### config.mk
export PLATFORM = asap7
export DESIGN_NAME = fs4_serial
export DESIGN_NICKNAME = d
export VERILOG_FILES = /design/src/rtl/fs4_serial.sv
export SDC_FILE = /design/constraint.sdc
export NUM_CORES = 1
export LEC_CHECK = 0
export ABC_AREA = 1
export BUFFER_PORTS_ARGS = -buffer_cell BUFx2_ASAP7_75t_R
export CORE_MARGIN = 1.2
export CORE_UTILIZATION = 35
export CORNER = TC
export CTS_CLUSTER_DIAMETER = 10
export CTS_CLUSTER_SIZE = 8
export DETAILED_ROUTE_END_ITERATION = 8
export SLEW_MARGIN = 20
export SYNTH_ARGS = -nofsm -noshare
export SYNTH_HDL_FRONTEND = slang
export SYNTH_SLANG_ARGS = --single-unit
### constraint.sdc
# times in ps, capacitances in fF
create_clock -name clk -period 330 [get_ports clk]
set_clock_uncertainty 15 [all_clocks]
set_input_delay 49.5 -clock clk [delete_from_list [all_inputs] [get_ports clk]]
set_output_delay 49.5 -clock clk [all_outputs]
set_load 1 [all_outputs]
### src/rtl/fs4_serial.sv
// fs4_serial -- bit-serial subtractor, D = A - B - BIn, one bit per clock, LSB first.
//
// A single registered borrow ripples through WIDTH cycles. A Start/Done handshake
// sequences each operation; D and BOut hold the last completed result.
//
// Optional build macro: FS4_FLAGS_EN adds registered zero / ovf result flags.
//
// Ports:
//   clk    in   rising-edge clock
//   rst_n  in   asynchronous active-low reset
//   start  in   request an operation (sampled only while idle)
//   a, b   in   minuend / subtrahend, WIDTH bits, sampled on the accepting edge
//   bin    in   borrow-in, sampled on the accepting edge
//   busy   out  operation in progress
//   done   out  one-cycle pulse when d / bout update
//   d      out  difference of the last completed operation
//   zero   out  (FS4_FLAGS_EN) last completed d == 0
//   ovf    out  (FS4_FLAGS_EN) two's-complement overflow of the last operation
//   bout   out  borrow-out of the last completed operation
//
// state | meaning
// IDLE  | waiting for start; result outputs hold the previous value
// RUN   | one difference bit produced per clock, WIDTH clocks total

module fs4_serial #(
  parameter int WIDTH = 4
) (
  input  logic             clk,
  input  logic             rst_n,
  input  logic             start,
  input  logic [WIDTH-1:0] a,
  input  logic [WIDTH-1:0] b,
  input  logic             bin,
  output logic             busy,
  output logic             done,
  output logic [WIDTH-1:0] d,
`ifdef FS4_FLAGS_EN
  output logic             zero,
  output logic             ovf,
`endif
  output logic             bout
);

  localparam int CW = $clog2(WIDTH + 1);
  localparam logic [CW-1:0] LAST = CW'(WIDTH - 1);

  typedef enum logic {IDLE = 1'b0, RUN = 1'b1} state_t;

  state_t           state, state_n;
  logic [CW-1:0]    cnt, cnt_n;
  logic [WIDTH-1:0] a_sh, a_sh_n;
  logic [WIDTH-1:0] b_sh, b_sh_n;
  logic [WIDTH-1:0] r_sh, r_sh_n;
  logic [WIDTH-1:0] d_q, d_n;
  logic             bw, bw_n;
  logic             done_q, done_n;
  logic             bout_q, bout_n;

  logic             dbit;
  logic             bw_calc;
  logic [WIDTH-1:0] r_cat;

`ifdef FS4_FLAGS_EN
  // Operand sign bits are kept aside because a_sh / b_sh are shifted away.
  logic a_msb, a_msb_n;
  logic b_msb, b_msb_n;
  logic zero_q, zero_n;
  logic ovf_q, ovf_n;
`endif

  always_ff @(posedge clk or negedge rst_n) begin
    if (!rst_n) begin
      state  <= IDLE;
      cnt    <= '0;
      a_sh   <= '0;
      b_sh   <= '0;
      r_sh   <= '0;
      d_q    <= '0;
      bw     <= 1'b0;
      done_q <= 1'b0;
      bout_q <= 1'b0;
`ifdef FS4_FLAGS_EN
      a_msb  <= 1'b0;
      b_msb  <= 1'b0;
      zero_q <= 1'b0;
      ovf_q  <= 1'b0;
`endif
    end else begin
      state  <= state_n;
      cnt    <= cnt_n;
      a_sh   <= a_sh_n;
      b_sh   <= b_sh_n;
      r_sh   <= r_sh_n;
      d_q    <= d_n;
      bw     <= bw_n;
      done_q <= done_n;
      bout_q <= bout_n;
`ifdef FS4_FLAGS_EN
      a_msb  <= a_msb_n;
      b_msb  <= b_msb_n;
      zero_q <= zero_n;
      ovf_q  <= ovf_n;
`endif
    end
  end

  always_comb begin
    dbit    = a_sh[0] ^ b_sh[0] ^ bw;
    bw_calc = (~a_sh[0] & b_sh[0]) | (~(a_sh[0] ^ b_sh[0]) & bw);
    // New bits enter at the MSB so the first (LSB) bit lands at bit 0 after WIDTH shifts.
    r_cat   = {dbit, r_sh[WIDTH-1:1]};

    state_n = state;
    cnt_n   = cnt;
    a_sh_n  = a_sh;
    b_sh_n  = b_sh;
    r_sh_n  = r_sh;
    d_n     = d_q;
    bw_n    = bw;
    done_n  = 1'b0;
    bout_n  = bout_q;
`ifdef FS4_FLAGS_EN
    a_msb_n = a_msb;
    b_msb_n = b_msb;
    zero_n  = zero_q;
    ovf_n   = ovf_q;
`endif

    case (state)
      IDLE: begin
        if (start) begin
          a_sh_n  = a;
          b_sh_n  = b;
          bw_n    = bin;
          cnt_n   = '0;
          r_sh_n  = '0;
          state_n = RUN;
`ifdef FS4_FLAGS_EN
          a_msb_n = a[WIDTH-1];
          b_msb_n = b[WIDTH-1];
`endif
        end
      end
      RUN: begin
        bw_n   = bw_calc;
        r_sh_n = r_cat;
        a_sh_n = a_sh >> 1;
        b_sh_n = b_sh >> 1;
        cnt_n  = cnt + CW'(1);
        if (cnt == LAST) begin
          d_n     = r_cat;
          bout_n  = bw_calc;
          done_n  = 1'b1;
          state_n = IDLE;
`ifdef FS4_FLAGS_EN
          zero_n  = (r_cat == '0);
          ovf_n   = (a_msb ^ b_msb) & (r_cat[WIDTH-1] ^ a_msb);
`endif
        end
      end
      default: state_n = IDLE;
    endcase
  end

  assign busy = (state == RUN);
  assign done = done_q;
  assign d    = d_q;
  assign bout = bout_q;
`ifdef FS4_FLAGS_EN
  assign zero = zero_q;
  assign ovf  = ovf_q;
`endif

endmodule

Yosys cells after proc, flatten, opt, wreduce, memory -nomap -nowiden
Index checks and enable logic that the tools add are counted.
- eq/ne operators: 2
- reductions and logical operators: 1
- add/sub/neg operators: 1
- bitwise operators: 8
- muxes and demuxes: 15
- operators with widths (operator ; count):
    4-bit one-hot mux with 2 select lines ; 3
    4-bit 2-to-1 mux ; 3
    3-bit one-hot mux with 2 select lines ; 1
    1-bit 2-to-1 mux ; 5
    1-bit one-hot mux with 2 select lines ; 2
    3-bit by 1-bit adder with 3-bit output, second input constant ; 1
    3-bit by 2-bit == test with 1-bit output, second input constant ; 1
    3-bit 2-to-1 mux ; 1
    1-bit NOT ; 3
    1-bit AND ; 2
    2-bit inequality test, second input constant ; 1
    2-bit AND reduction ; 1
    1-bit XOR ; 2
    1-bit OR ; 1
- word-level logic and storage cells: 36
- input port bits: 12
- output and inout bits: 7
- register bits after elaboration: 23

Logic depth before layout (Yosys ltp)
Gate-level depths: netlist of run 1.
- depth after elaboration: 5
- depth in mapped cells: 5

Worst setup path before layout of run 1
OpenSTA, ideal clock, no wires.
- path type: register to register
- start point: reg b_sh[0]
- end point: reg r_sh[3]
- arrival: 173.2 ps
- clock period less this slack: 207.7 ps
- required time: 295.5 ps
- path buffers: 0
- setup slack: 122.3 ps
- cell stages (with the launch flop): 4
- cell sequence: DFFASRHQNx1 -> INVx1 -> FAx1 -> AO22x2
- word-level cells in the longest chain between the ends: 3
- RTL lines (what ; RTL line ; source):
    start, declared ; 52 ; logic [WIDTH-1:0] b_sh, b_sh_n;
    start signal, assigned ; 92 ; b_sh <= b_sh_n;
    1-bit XOR (2 in series) ; 108 ; dbit = a_sh[0] ^ b_sh[0] ^ bw;
    via dbit ; 59 ; logic dbit;
    4-bit one-hot mux with 2 select lines ; 129 ; case (state)
    end signal, assigned ; 93 ; r_sh <= r_sh_n;
    end, declared ; 53 ; logic [WIDTH-1:0] r_sh, r_sh_n;
The timed path passes the listed nets, and every way through them passes these cells.
A chain may end at the register's enable or synchronous reset.

Worst setup path after layout of run 1
- start point: reg state, in the netlist busy
- end point: out busy
- RTL lines (what ; RTL line ; source):
    start, declared ; 49 ; state_t state, state_n;
    start signal, assigned ; 89 ; state <= state_n;
    end, declared ; 34 ; output logic busy,
No word-level cell between the ends.

==> impl_table.tex, run 1 <==
\begin{tabular}{lr}
\hline
Metric & Value \\
\hline
\multicolumn{2}{l}{\textbf{Floorplan}} \\
\quad Starting density of the core & 0.366 \\
\quad IO Count & 19 \\
\quad Height of the die & 9.41 um \\
\quad Die area & just under 90 um2 \\
\quad Std cell rows & 25 \\
\quad Placeable core region & around 47 um2 \\
\quad Floorplan die width & around 9.4 um \\
\multicolumn{2}{l}{\textbf{Synth}} \\
\quad Seq/Total Area, Yosys & 0.485 \\
\quad Number of warnings reported in the yosys synthesis log & 1 \\
\quad Proportion of netlist area held by the largest area contributor & 0.485 \\
\quad Dominant cells by area after synthesis & DFFASRHQNx1\_ASAP7\_75t\_R (49\%), OAI21x1\_ASAP7\_75t\_R (8.8\%), NAND3x1\_ASAP7\_75t\_R (6.5\%) \\
\quad Distinct cell type count of the synthesized netlist & 19 \\
\quad Flops \& latches, synth & 22 \\
\quad Post-Syn Instances & 106 \\
\quad Average cell area after synthesis & 0.162 um2 \\
\quad Cell area after technology mapping & 17.2 um2 \\
\quad Biggest area consumer among synthesized cells & DFFASRHQNx1\_ASAP7\_75t\_R \\
\multicolumn{2}{l}{\textbf{Setup path}} \\
\quad Path type of the worst setup path & register to output pin \\
\quad Beginning of the worst register-to-register path & busy\$\_DFF\_PN0\_ \\
\quad Cells on worst reg2reg path & 3 \\
\quad Highest net fanout along the worst path & 6 \\
\quad Startpoint kind of the worst setup timing path & register \\
\quad Data arrival time of the critical path & slightly above 200 ps \\
\quad End of the worst register-to-register path & busy\$\_DFF\_PN0\_ \\
\quad Data required time of the critical path & about 270 ps \\
\quad R2r setup slk & around 92 ps \\
\quad Category of the worst setup path capture point & output pin \\
\multicolumn{2}{l}{\textbf{Global route}} \\
\quad Maximum number of pins on one net before global-route repair & 23 \\
\quad Wire length of the first global-routing pass & 483 um \\
\quad Remaining Overflow, GRT & 0 \\
\quad Overall Global Routing Usage & 0.0422 \\
\quad Via count of the first global-routing pass & 1048 \\
\multicolumn{2}{l}{\textbf{Clocking}} \\
\quad Post-CTS setup buffer count & 0 \\
\quad H-Tree Level Count & 1 \\
\quad Clock insertion delay at the later pin of the skew report & roughly 47 ps \\
\quad Number of clock buffers inserted by TritonCTS & 3 \\
\quad Root cell of the clock tree & BUFx2\_ASAP7\_75t\_R \\
\quad CTS max path bufs & 2 \\
\quad Clock Sink Count & 22 \\
\quad Clock edge transition at the registers on the reported setup and hold paths & 36 ps \\
\quad CTS tree & done \\
\multicolumn{2}{l}{\textbf{Power}} \\
\quad Power density of the placed cells & about 17000 nW/um2 \\
\quad Maximum resistive drop on vdd & about 2800 uV \\
\quad Static leakage & around 0.013 uW \\
\multicolumn{2}{l}{\textbf{Placed design}} \\
\quad Port buffer count & 18 \\
\quad Gp weighted congestion & just under 0.5 \\
\quad DP HPWL & between 200 and 250 um \\
\quad Placed Instances & 195 \\
\multicolumn{2}{l}{\textbf{Drt}} \\
\quad Detailed-route via count & between 1000 and 1500 \\
\quad M2 Wirelength & between 100 and 150 um \\
\quad Starting DRT DRC Count & 21 \\
\quad Routed wire length on M4 & 30 um \\
\quad DRC Markers & 0 \\
\quad DRT Wirelength & $\sim$270 um \\
\quad Count of nets left with antenna violations after detail routing & 0 \\
\quad First-pass detailed-route iteration total & 2 \\
\quad Average detailed-routed wire length per instance & 1.32 um \\
\quad M3 wire len & approximately 130 um \\
\quad Per-cell via count in the routed design & about 5.0 \\
\multicolumn{2}{l}{\textbf{Hold path}} \\
\quad Classification of the worst-slack hold path & input pin to register \\
\quad Destination of the worst hold path & a\_sh[0]\$\_DFFE\_PN0P\_ \\
\quad Source of the worst hold timing path & a[0] \\
\quad Number of cells traversed by the worst hold path & 3 \\
\multicolumn{2}{l}{\textbf{Cells and area}} \\
\quad Number of diodes & 0 \\
\quad Final \#Nets & about 170 \\
\quad Signed area change from the synthesized netlist to the final layout & 24.5\% \\
\quad Share of layout cells above drive strength 1 & 0.312 \\
\quad Count of placed standard cells in the final layout, fillers left out & between 200 and 250 \\
\quad Utilization after layout & 0.455 \\
\multicolumn{2}{l}{\textbf{Timing}} \\
\quad Achievable frequency & between 3000 and 4000 MHz \\
\quad Setup TNS & 0 ps \\
\quad Setup repair after global routing missed its margin & false \\
\quad Actual transition at the worst max-transition pin & around 110 ps \\
\quad Fraction of the cycle the final worst path needs & 0.805 \\
\quad Shortest clock period the worst path allows after layout & approximately 270 ps \\
\quad Number of setup violations in the final report & 0 \\
\quad Worst slew margin relative to its limit & 0.656 \\
\quad Final number of max-transition violations & 0 \\
\quad Count of final hold-check violations & 0 \\
\multicolumn{2}{l}{\textbf{Job}} \\
\quad Max-capacitance violation count & 0 \\
\multicolumn{2}{l}{\textbf{Outcome}} \\
\quad Run status & finished, final reports clean \\
\hline
\end{tabular}
registers in the layout (all words and copies together), names as in the netlist:
signal and count:
cnt 3, bw 1, r_sh 3, done 1, b_sh 4, busy 1, bout 1, a_sh 4
d 4
kinds of logic after synthesis:
logic type | count (synthesis) | synth area share
AO/OA/AOI/OAI | 27 | 0.188
adder cells (fa/ha/maj) | 1 | 0.0119
buffers and inverters | 24 | 0.101
flip-flops | 22 | 0.485
other | 1 | 0.00254
AND/OR/NAND/NOR | 31 | 0.211
synthesized netlist by cell type:
cell,n
AND2x2_ASAP7_75t_R,1
AND2x4_ASAP7_75t_R,2
AO21x1_ASAP7_75t_R,2
AO22x2_ASAP7_75t_R,5
AOI21x1_ASAP7_75t_R,7
BUFx12f_ASAP7_75t_R,2
DFFASRHQNx1_ASAP7_75t_R,22
FAx1_ASAP7_75t_R,1
INVx1_ASAP7_75t_R,18
INVx11_ASAP7_75t_R,1
INVx2_ASAP7_75t_R,2
INVx6_ASAP7_75t_R,1
NAND2x1_ASAP7_75t_R,7
NAND2x2_ASAP7_75t_R,2
NAND3x1_ASAP7_75t_R,7
NOR2x1_ASAP7_75t_R,9
NOR2x2_ASAP7_75t_R,3
OAI21x1_ASAP7_75t_R,13
TIEHIx1_ASAP7_75t_R,1
critical path, cell delays in order (launching register included):
cell	delay, ps
DFFASRHQNx1_ASAP7_75t_R	109
INVx11_ASAP7_75t_R	21
BUFx2_ASAP7_75t_R	23
cells in the final DEF, fill, tap and decap left out, types with 2 or more instances in the layout:
cell and instances:
NAND3x1_ASAP7_75t_R 7, AOI21x1_ASAP7_75t_R 7, DFFASRHQNx1_ASAP7_75t_R 22, OAI21x1_ASAP7_75t_R 13, INVx1_ASAP7_75t_R 18, NOR2x2_ASAP7_75t_R 3, AO22x2_ASAP7_75t_R 5, AND2x4_ASAP7_75t_R 2
NAND2x1_ASAP7_75t_R 7, BUFx2_ASAP7_75t_R 30, TIEHIx1_ASAP7_75t_R 22, INVx2_ASAP7_75t_R 2, AO21x1_ASAP7_75t_R 2, NAND2x2_ASAP7_75t_R 2, BUFx3_ASAP7_75t_R 2, NOR2x1_ASAP7_75t_R 9
worst max-delay path by stage:
stage / from / end / cells past startpoint
after detailed placement: busy$_DFF_PN0_ / busy$_DFF_PN0_ / 3
after global placement: busy$_DFF_PN0_ / busy$_DFF_PN0_ / 3
after CTS: busy$_DFF_PN0_ / busy / 2
final: busy$_DFF_PN0_ / busy / 2
after floorplan: b_sh[0]$_DFFE_PN0P_ / r_sh[3]$_DFFE_PN0P_ / 3
after global routing: busy$_DFF_PN0_ / busy / 2
power by group:
part	total [uW]	switching, uW	internal, uW
Sequential	142	26.7	115
Clock	32.7	23.1	9.55
Combinational	180	109	71.6
metrics by stage:
stage	total power (uW)	setup WS [ps]	hold WS (ps)	instance area, um2
after global placement	323	97.9	41.7	20.5
final	355	64.5	1.88	21.4
after detailed placement	325	95.7	43.2	20.5
after CTS	358	62.3	0.00587	21.2
after global routing	372	56.1	1.48	21.4
after floorplan	303	122	13.3	18.1
repair_timing:
item                       in CTS  in global routing
gates resized for setup         0                  0
hold endpoints to repair       27                  3
hold buffers                    6                  3
setup endpoints to repair       0                  0
layer usage:
layer	part of all wire	track usage
M2	0.39	0.0932
M3	0.48	0.0815
M4	0.11	0.0194
M5	0.018	0.0116
M6	0	0
M7	0	0
final cells by class:
cell class	count	area, um2
inverters	22	1.21
well taps	50	1.46
flip-flops and latches	22	8.34
tie cells	22	0.962
repair buffers	29	2.14
clock buffers	3	0.219
fillers	223	25.6
multi-input cells	59	7.07
(Power assumes the default switching activity.)
==> inputs of run 2 (changes only) <==
ABC_AREA = 0   (was 1)
clock period = 219 ps   (was 330 ps; I/O delays follow)
==> run 2 against run 1 <==
  * The run now ends with setup timing unresolved
  * Largest power group unchanged
  * Core utilization up 1.3 points
  * Combinational power rose by 59%
  * Worst setup slack worse by 66 ps
  * Routed wire length decreased by 0.36%
  * Sequential power up 68%
==> impl_table.tex, run 2 <==
\begin{tabular}{lr}
\hline
Metric & Value \\
\hline
\multicolumn{2}{l}{\textbf{Setup path}} \\
\quad Critical Path Max Stage Delay & $\sim$64 ps \\
\quad Path type of the worst setup path & register to register \\
\quad Category of the worst setup path capture point & register \\
\quad List of cells traversed by the critical path & BUFx6f > BUFx6f > NOR3x2 > NAND2x2 > OA21x2 \\
\quad Data arrival time of the critical path & about 240 ps \\
\quad Data required time of the critical path & between 200 and 250 ps \\
\quad Highest-delay cell along the critical path & DFFASRHQNx1\_ASAP7\_75t\_R \\
\quad Startpoint kind of the worst setup timing path & register \\
\quad Most used cell, CP & BUFx6f\_ASAP7\_75t\_R \\
\quad Highest net fanout along the worst path & 7 \\
\multicolumn{2}{l}{\textbf{Timing}} \\
\quad Worst Hold Margin & about 3.5 ps \\
\quad Shortest clock period the worst path allows after layout & roughly 220 ps \\
\quad Worst slew margin relative to its limit & 0.694 \\
\quad Worst-case setup margin in the final layout & -1.13 ps \\
\quad Achievable frequency & 4540 MHz \\
\quad Setup repair after global routing missed its margin & true \\
\quad Number of setup violations in the final report & 1 \\
\quad Actual transition at the worst max-transition pin & between 90 and 100 ps \\
\quad Count of final hold-check violations & 0 \\
\quad Final number of max-transition violations & 0 \\
\quad Fraction of the cycle the final worst path needs & 1.01 \\
\quad Setup TNS & -1.13 ps \\
\multicolumn{2}{l}{\textbf{Clocking}} \\
\quad CTS tree & done \\
\quad Number of clock buffers inserted by TritonCTS & 3 \\
\quad Clock insertion delay at the later pin of the skew report & 47 ps \\
\quad H-Tree Level Count & 1 \\
\quad Clock Sink Count & 22 \\
\quad CTS max path bufs & 2 \\
\quad Root cell of the clock tree & BUFx2\_ASAP7\_75t\_R \\
\quad Clock edge transition at the registers on the reported setup and hold paths & approximately 35 ps \\
\multicolumn{2}{l}{\textbf{Synth}} \\
\quad Average cell area after synthesis & between 0.15 and 0.2 um2 \\
\quad Post-synth top flop & DFFASRHQNx1\_ASAP7\_75t\_R \\
\quad Seq/Total Area, Yosys & 0.515 \\
\quad Number of warnings reported in the yosys synthesis log & 1 \\
\quad Post-Syn Instances & between 90 and 100 \\
\quad Proportion of netlist area held by the largest area contributor & 0.515 \\
\quad Biggest area consumer among synthesized cells & DFFASRHQNx1\_ASAP7\_75t\_R \\
\quad Most frequent cell after synthesis & DFFASRHQNx1\_ASAP7\_75t\_R \\
\quad Fraction of registers with async set/reset & 1.00 \\
\quad Cell area after technology mapping & approximately 16 um2 \\
\quad Dominant cells by area after synthesis & DFFASRHQNx1\_ASAP7\_75t\_R (51\%), AOI21x1\_ASAP7\_75t\_R (5.8\%), OA211x2\_ASAP7\_75t\_R (5.0\%) \\
\quad Most frequent cells after synthesis & DFFASRHQNx1\_ASAP7\_75t\_R (22), INVx1\_ASAP7\_75t\_R (13), NAND2x1\_ASAP7\_75t\_R (9) \\
\quad Distinct cell type count of the synthesized netlist & 25 \\
\quad Flops \& latches, synth & 22 \\
\multicolumn{2}{l}{\textbf{Placed design}} \\
\quad Gp weighted congestion & slightly below 0.5 \\
\quad DP HPWL & around 190 um \\
\quad Port buffer count & 18 \\
\multicolumn{2}{l}{\textbf{Drt}} \\
\quad DRC Markers & 0 \\
\quad Starting DRT DRC Count & 14 \\
\quad Count of nets left with antenna violations after detail routing & 0 \\
\quad First-pass detailed-route iteration total & 2 \\
\quad Detailed-route via count & approximately 1000 \\
\quad DRT Wirelength & between 200 and 300 um \\
\quad Average detailed-routed wire length per instance & around 1.4 um \\
\quad Per-cell via count in the routed design & 5.16 \\
\multicolumn{2}{l}{\textbf{Cells and area}} \\
\quad Number of diodes & 0 \\
\quad Top library cells by usage in the layout, fill and taps aside & BUFx2\_ASAP7\_75t\_R (24), DFFASRHQNx1\_ASAP7\_75t\_R (22), TIEHIx1\_ASAP7\_75t\_R (22), INVx1\_ASAP7\_75t\_R (13), NAND2x1\_ASAP7\_75t\_R (9) \\
\quad Utilization after layout & 0.468 \\
\quad Commonest non-fill, non-tap cell in the layout & BUFx2\_ASAP7\_75t\_R \\
\quad Share of layout cells above drive strength 1 & 0.381 \\
\quad Final \#Nets & approximately 160 \\
\quad Signed area change from the synthesized netlist to the final layout & 26.4\% \\
\multicolumn{2}{l}{\textbf{Floorplan}} \\
\quad IO Count & 19 \\
\quad Placeable core region & around 44 um2 \\
\quad Floorplan die width & 9.20 um \\
\quad Starting density of the core & 0.370 \\
\quad Die area & approximately 85 um2 \\
\quad Height of the die & between 9 and 10 um \\
\quad Std cell rows & 24 \\
\multicolumn{2}{l}{\textbf{Global route}} \\
\quad Via count of the first global-routing pass & 1006 \\
\quad Remaining Overflow, GRT & 0 \\
\quad Maximum number of pins on one net before global-route repair & 23 \\
\quad Wire length of the first global-routing pass & between 400 and 500 um \\
\quad Overall Global Routing Usage & 0.0422 \\
\multicolumn{2}{l}{\textbf{Power}} \\
\quad Maximum resistive drop on vdd & roughly 4600 uV \\
\quad Static leakage & around 0.013 uW \\
\quad Power density of the placed cells & 28100 nW/um2 \\
\multicolumn{2}{l}{\textbf{Outcome}} \\
\quad Violations in the final reports & setup timing \\
\quad Run status & finished with violations \\
\multicolumn{2}{l}{\textbf{Hold path}} \\
\quad Classification of the worst-slack hold path & input pin to register \\
\multicolumn{2}{l}{\textbf{Job}} \\
\quad Max-capacitance violation count & 0 \\
\hline
\end{tabular}
## run 2: logic make-up (layout without fill, tap and decap cells)
logic type | count (synthesis) | after routing | share of synthesized area
AOI/OAI and AO/OA | 30 | 30 | 0.228
and+or+nand+nor | 24 | 24 | 0.146
DFF | 22 | 22 | 0.515
buffers and inverters | 20 | 48 | 0.0963
adders and majority gates | 1 | 1 | 0.0126
other | 1 | 22 | 0.00270
## run 2: stage by stage
step / worst slack, ps / std cells / cell area, um2 / total power, uW
CTS: -1.50 / 194 / 20.3 / 570
global placement: 12.3 / 184 / 19.4 / 501
finish: -1.13 / 195 / 20.5 / 575
global route: -9.09 / 195 / 20.5 / 602
floorplan: 15.4 / 119 / 17.1 / 468
detailed placement: 6.15 / 184 / 19.4 / 506
## run 2: power breakdown
group          switching [uW]  internal [uW]  leakage, uW  total [uW]
sequential               45.4            193      0.00376         239
combinational             135            152      0.00877         287
clock                    34.6           14.4     0.000205        48.9
## run 2: layer usage
layer	GRT usage	routed length [um]
M3	0.0812	129
M7	0	0
M5	0.0142	3
M6	0	0
M4	0.0203	24
M2	0.0899	115
## run 2: critical path, delay by kind of cell (launching register included)
kind	cells	cell delay [ps]
AND/OR/NAND/NOR	2	52
AO/OA/AOI/OAI	1	30
buffers and inverters	2	42
flip-flops	1	64
## run 2: path summary, 6_finish.rpt
kind | slack [ps] | startpoint | endpoint | cells after the start
hold / removal | 3 | b[2] | b_sh[2]$_DFFE_PN0P_ | 4
setup / recovery | -1 | busy$_DFF_PN0_ | d[2]$_DFFE_PN0P_ | 5
hold reg to reg | 36 | r_sh[3]$_DFFE_PN0P_ | r_sh[2]$_DFFE_PN0P_ | 1
max in group asynchronous | 153 | rst_n | b_sh[2]$_DFFE_PN0P_ | 3
min in group asynchronous | 7 | rst_n | d[2]$_DFFE_PN0P_ | 3
setup reg to reg | -1 | busy$_DFF_PN0_ | d[2]$_DFFE_PN0P_ | 5
## run 2: area by class of cell
class | instances | area (um2)
timing repair buffer | 31 | 2.58
inverter | 14 | 0.714
fill | 255 | 23.3
tie | 22 | 0.962
sequential | 22 | 8.34
tap | 48 | 1.40
clock buffer | 3 | 0.219
multi-input combinational | 55 | 6.25
## run 2: what timing repair did
action                                  4_1_cts  5_1_grt
pin swaps                                     0        4
endpoints found under the hold margin        24        0
endpoints found under the setup margin        1       11
resized for setup                             5        4
setup buffers                                 3        1
hold buffers                                  4        0
==> inputs of run 3 (changes only) <==
ABC_AREA = 1   (was 0)
==> run 3 against run 2 <==
  * The run now ends clean
  * Die area increased by 4.5%
  * Global-route usage increased by 0.055 points
  * Via count up 11%
  * Clock power down 1%
  * Routed wire length increased by 1.1%
  * Non-clock buffer count is 14 higher
  * Sequential power shrank 15%
  * Total power up 0.40%
  * Critical path type unchanged
  * Largest cell class unchanged
  * Highest routed layer unchanged
==> impl_table.tex, run 3 (synthesized netlist as in run 1, its figures left out) <==
\begin{tabular}{lr}
\hline
Metric & Value \\
\hline
\multicolumn{2}{l}{\textbf{Outcome}} \\
\quad Run status & finished, final reports clean \\
\multicolumn{2}{l}{\textbf{Timing}} \\
\quad Worst slew margin relative to its limit & 0.693 \\
\quad Worst-case setup margin in the final layout & between 1.5 and 2 ps \\
\quad Worst Hold Margin & $\sim$1.4 ps \\
\quad Achievable frequency & approximately 4600 MHz \\
\quad Setup TNS & 0 ps \\
\quad Actual transition at the worst max-transition pin & about 98 ps \\
\quad Fraction of the cycle the final worst path needs & 0.991 \\
\quad Shortest clock period the worst path allows after layout & $\sim$220 ps \\
\quad Count of final hold-check violations & 0 \\
\quad Setup repair after global routing missed its margin & true \\
\quad Final number of max-transition violations & 0 \\
\quad Number of setup violations in the final report & 0 \\
\multicolumn{2}{l}{\textbf{Setup path}} \\
\quad Data arrival time of the critical path & around 240 ps \\
\quad Kind of cell adding the most delay to the critical path & buffers and inverters \\
\quad List of cells traversed by the critical path & BUFx6f > INVx11 > BUFx6f > NOR2x2 > INVx6 > AND2x4 \\
\quad Critical Path Max Stage Delay & between 70 and 80 ps \\
\quad Startpoint of the most critical setup path & busy\$\_DFF\_PN0\_ \\
\quad Critical path buffer and inverter count & 4 \\
\quad Startpoint kind of the worst setup timing path & register \\
\quad Cells on worst reg2reg path & 6 \\
\quad Data required time of the critical path & 239 ps \\
\quad Category of the worst setup path capture point & register \\
\quad Critical Path Stages & 6 \\
\quad Most used cell, CP & BUFx6f\_ASAP7\_75t\_R \\
\quad Highest-delay cell along the critical path & DFFASRHQNx1\_ASAP7\_75t\_R \\
\quad End of the worst register-to-register path & busy\$\_DFF\_PN0\_ \\
\quad Highest net fanout along the worst path & 8 \\
\quad Beginning of the worst register-to-register path & busy\$\_DFF\_PN0\_ \\
\quad Termination of the worst setup path & busy\$\_DFF\_PN0\_ \\
\quad Path type of the worst setup path & register to register \\
\quad R2r setup slk & 2 ps \\
\multicolumn{2}{l}{\textbf{Cells and area}} \\
\quad Utilization after layout & 0.488 \\
\quad Count of placed standard cells in the final layout, fillers left out & about 220 \\
\quad Signed area change from the synthesized netlist to the final layout & 33.6\% \\
\quad Area of the multi-input gates & approximately 7.1 um2 \\
\quad Final \#Nets & roughly 190 \\
\quad Area taken by flip-flops and latches & between 8 and 9 um2 \\
\quad Share of layout cells above drive strength 1 & 0.382 \\
\quad Commonest non-fill, non-tap cell in the layout & BUFx2\_ASAP7\_75t\_R \\
\quad Number of diodes & 0 \\
\quad Number of filler cells placed in the layout & between 200 and 250 \\
\quad Top library cells by usage in the layout, fill and taps aside & BUFx2\_ASAP7\_75t\_R (36), DFFASRHQNx1\_ASAP7\_75t\_R (22), TIEHIx1\_ASAP7\_75t\_R (22), INVx1\_ASAP7\_75t\_R (17), OAI21x1\_ASAP7\_75t\_R (13) \\
\multicolumn{2}{l}{\textbf{Placed design}} \\
\quad DP HPWL & approximately 220 um \\
\quad Placed Instances & $\sim$200 \\
\quad Gp weighted congestion & 0.499 \\
\quad Port buffer count & 18 \\
\quad Place WS & about 2.2 ps \\
\multicolumn{2}{l}{\textbf{Clocking}} \\
\quad Number of clock buffers inserted by TritonCTS & 3 \\
\quad Clock insertion delay at the later pin of the skew report & roughly 47 ps \\
\quad H-Tree Level Count & 1 \\
\quad CTS max path bufs & 2 \\
\quad CTS tree & done \\
\quad Clock edge transition at the registers on the reported setup and hold paths & roughly 36 ps \\
\quad Root cell of the clock tree & BUFx2\_ASAP7\_75t\_R \\
\quad Clock Sink Count & 22 \\
\multicolumn{2}{l}{\textbf{Floorplan}} \\
\quad Starting density of the core & 0.366 \\
\quad Floorplan die width & 9.41 um \\
\quad Height of the die & about 9.4 um \\
\quad Placeable core region & 47.0 um2 \\
\quad Std cell rows & 25 \\
\quad IO Count & 19 \\
\quad Die area & a little under 90 um2 \\
\multicolumn{2}{l}{\textbf{Drt}} \\
\quad Per-cell via count in the routed design & 4.99 \\
\quad DRC Markers & 0 \\
\quad Detailed-route via count & between 1000 and 1500 \\
\quad Count of nets left with antenna violations after detail routing & 0 \\
\quad DRT Wirelength & 276 um \\
\quad Average detailed-routed wire length per instance & roughly 1.2 um \\
\quad Starting DRT DRC Count & 32 \\
\quad First-pass detailed-route iteration total & 2 \\
\multicolumn{2}{l}{\textbf{Global route}} \\
\quad Overall Global Routing Usage & 0.0427 \\
\quad Via count of the first global-routing pass & between 1000 and 1500 \\
\quad Maximum number of pins on one net before global-route repair & 23 \\
\quad Wire length of the first global-routing pass & just under 500 um \\
\quad Remaining Overflow, GRT & 0 \\
\multicolumn{2}{l}{\textbf{Power}} \\
\quad Power density of the placed cells & approximately 25000 nW/um2 \\
\quad Maximum resistive drop on vdd & 4260 uV \\
\quad Static leakage & around 0.015 uW \\
\multicolumn{2}{l}{\textbf{Hold path}} \\
\quad Classification of the worst-slack hold path & input pin to register \\
\multicolumn{2}{l}{\textbf{Job}} \\
\quad Max-capacitance violation count & 0 \\
\hline
\end{tabular}
## run 3: repair_timing
action,4_1_cts,5_1_grt
setup buffers,3,3
hold buffers,11,5
hold endpoints to repair,31,5
gates resized for setup,2,4
pin swaps,1,1
endpoints found under the setup margin,2,12
## run 3: metrics by stage
stage / cell area (um2) / total power, uW
2_1_floorplan: 18.1 / 457
3_3_place_gp: 20.8 / 497
3_5_place_dp: 20.8 / 501
4_1_cts: 22.2 / 563
5_1_grt: 23.0 / 605
6_report: 23.0 / 577
## run 3: layout make-up
class                      instances  area share
tap                               50      0.0635
sequential                        22       0.363
timing repair buffer              45       0.161
multi-input combinational         59       0.308
clock buffer                       3     0.00952
tie                               22      0.0419
inverter                          22      0.0533
## run 3: routing by layer
layer / routed length [um] / vias to the layer above / global-route usage
M1: - / 442 / -
M2: 113 / 620 / 0.0898
M3: 135 / 44 / 0.0843
M4: 22 / 7 / 0.0213
M5: 5 / 0 / 0.0125
M6: 0 / 0 / 0
M7: 0 / - / 0
## run 3: worst min path at each step
stage	from	to	slack, ps	cells past startpoint
2_1_floorplan	rst_n	a_sh[0]$_DFFE_PN0P_	-3	0
3_3_place_gp	rst_n	bout$_DFFE_PN0P_	37	1
3_5_place_dp	rst_n	bout$_DFFE_PN0P_	37	1
4_1_cts	b[1]	b_sh[1]$_DFFE_PN0P_	0.3	4
5_1_grt	b[0]	b_sh[0]$_DFFE_PN0P_	0.2	4
6_report	a[2]	a_sh[2]$_DFFE_PN0P_	1	4
## run 3: power by group
part | leakage (uW) | total, uW | internal (uW) | switching, uW
Clock | 0.000205 | 48.3 | 14.4 | 33.9
Combinational | 0.0114 | 325 | 144 | 181
Sequential | 0.00357 | 204 | 174 | 30.6
Total | 0.0151 | 577 | 332 | 245
## run 3: worst register-to-register path, stage by stage, from the launching register on
cell and delay [ps]:
DFFASRHQNx1_ASAP7_75t_R 70, BUFx6f_ASAP7_75t_R 28, INVx11_ASAP7_75t_R 9, BUFx6f_ASAP7_75t_R 18, NOR2x2_ASAP7_75t_R 24, INVx6_ASAP7_75t_R 21, AND2x4_ASAP7_75t_R 21
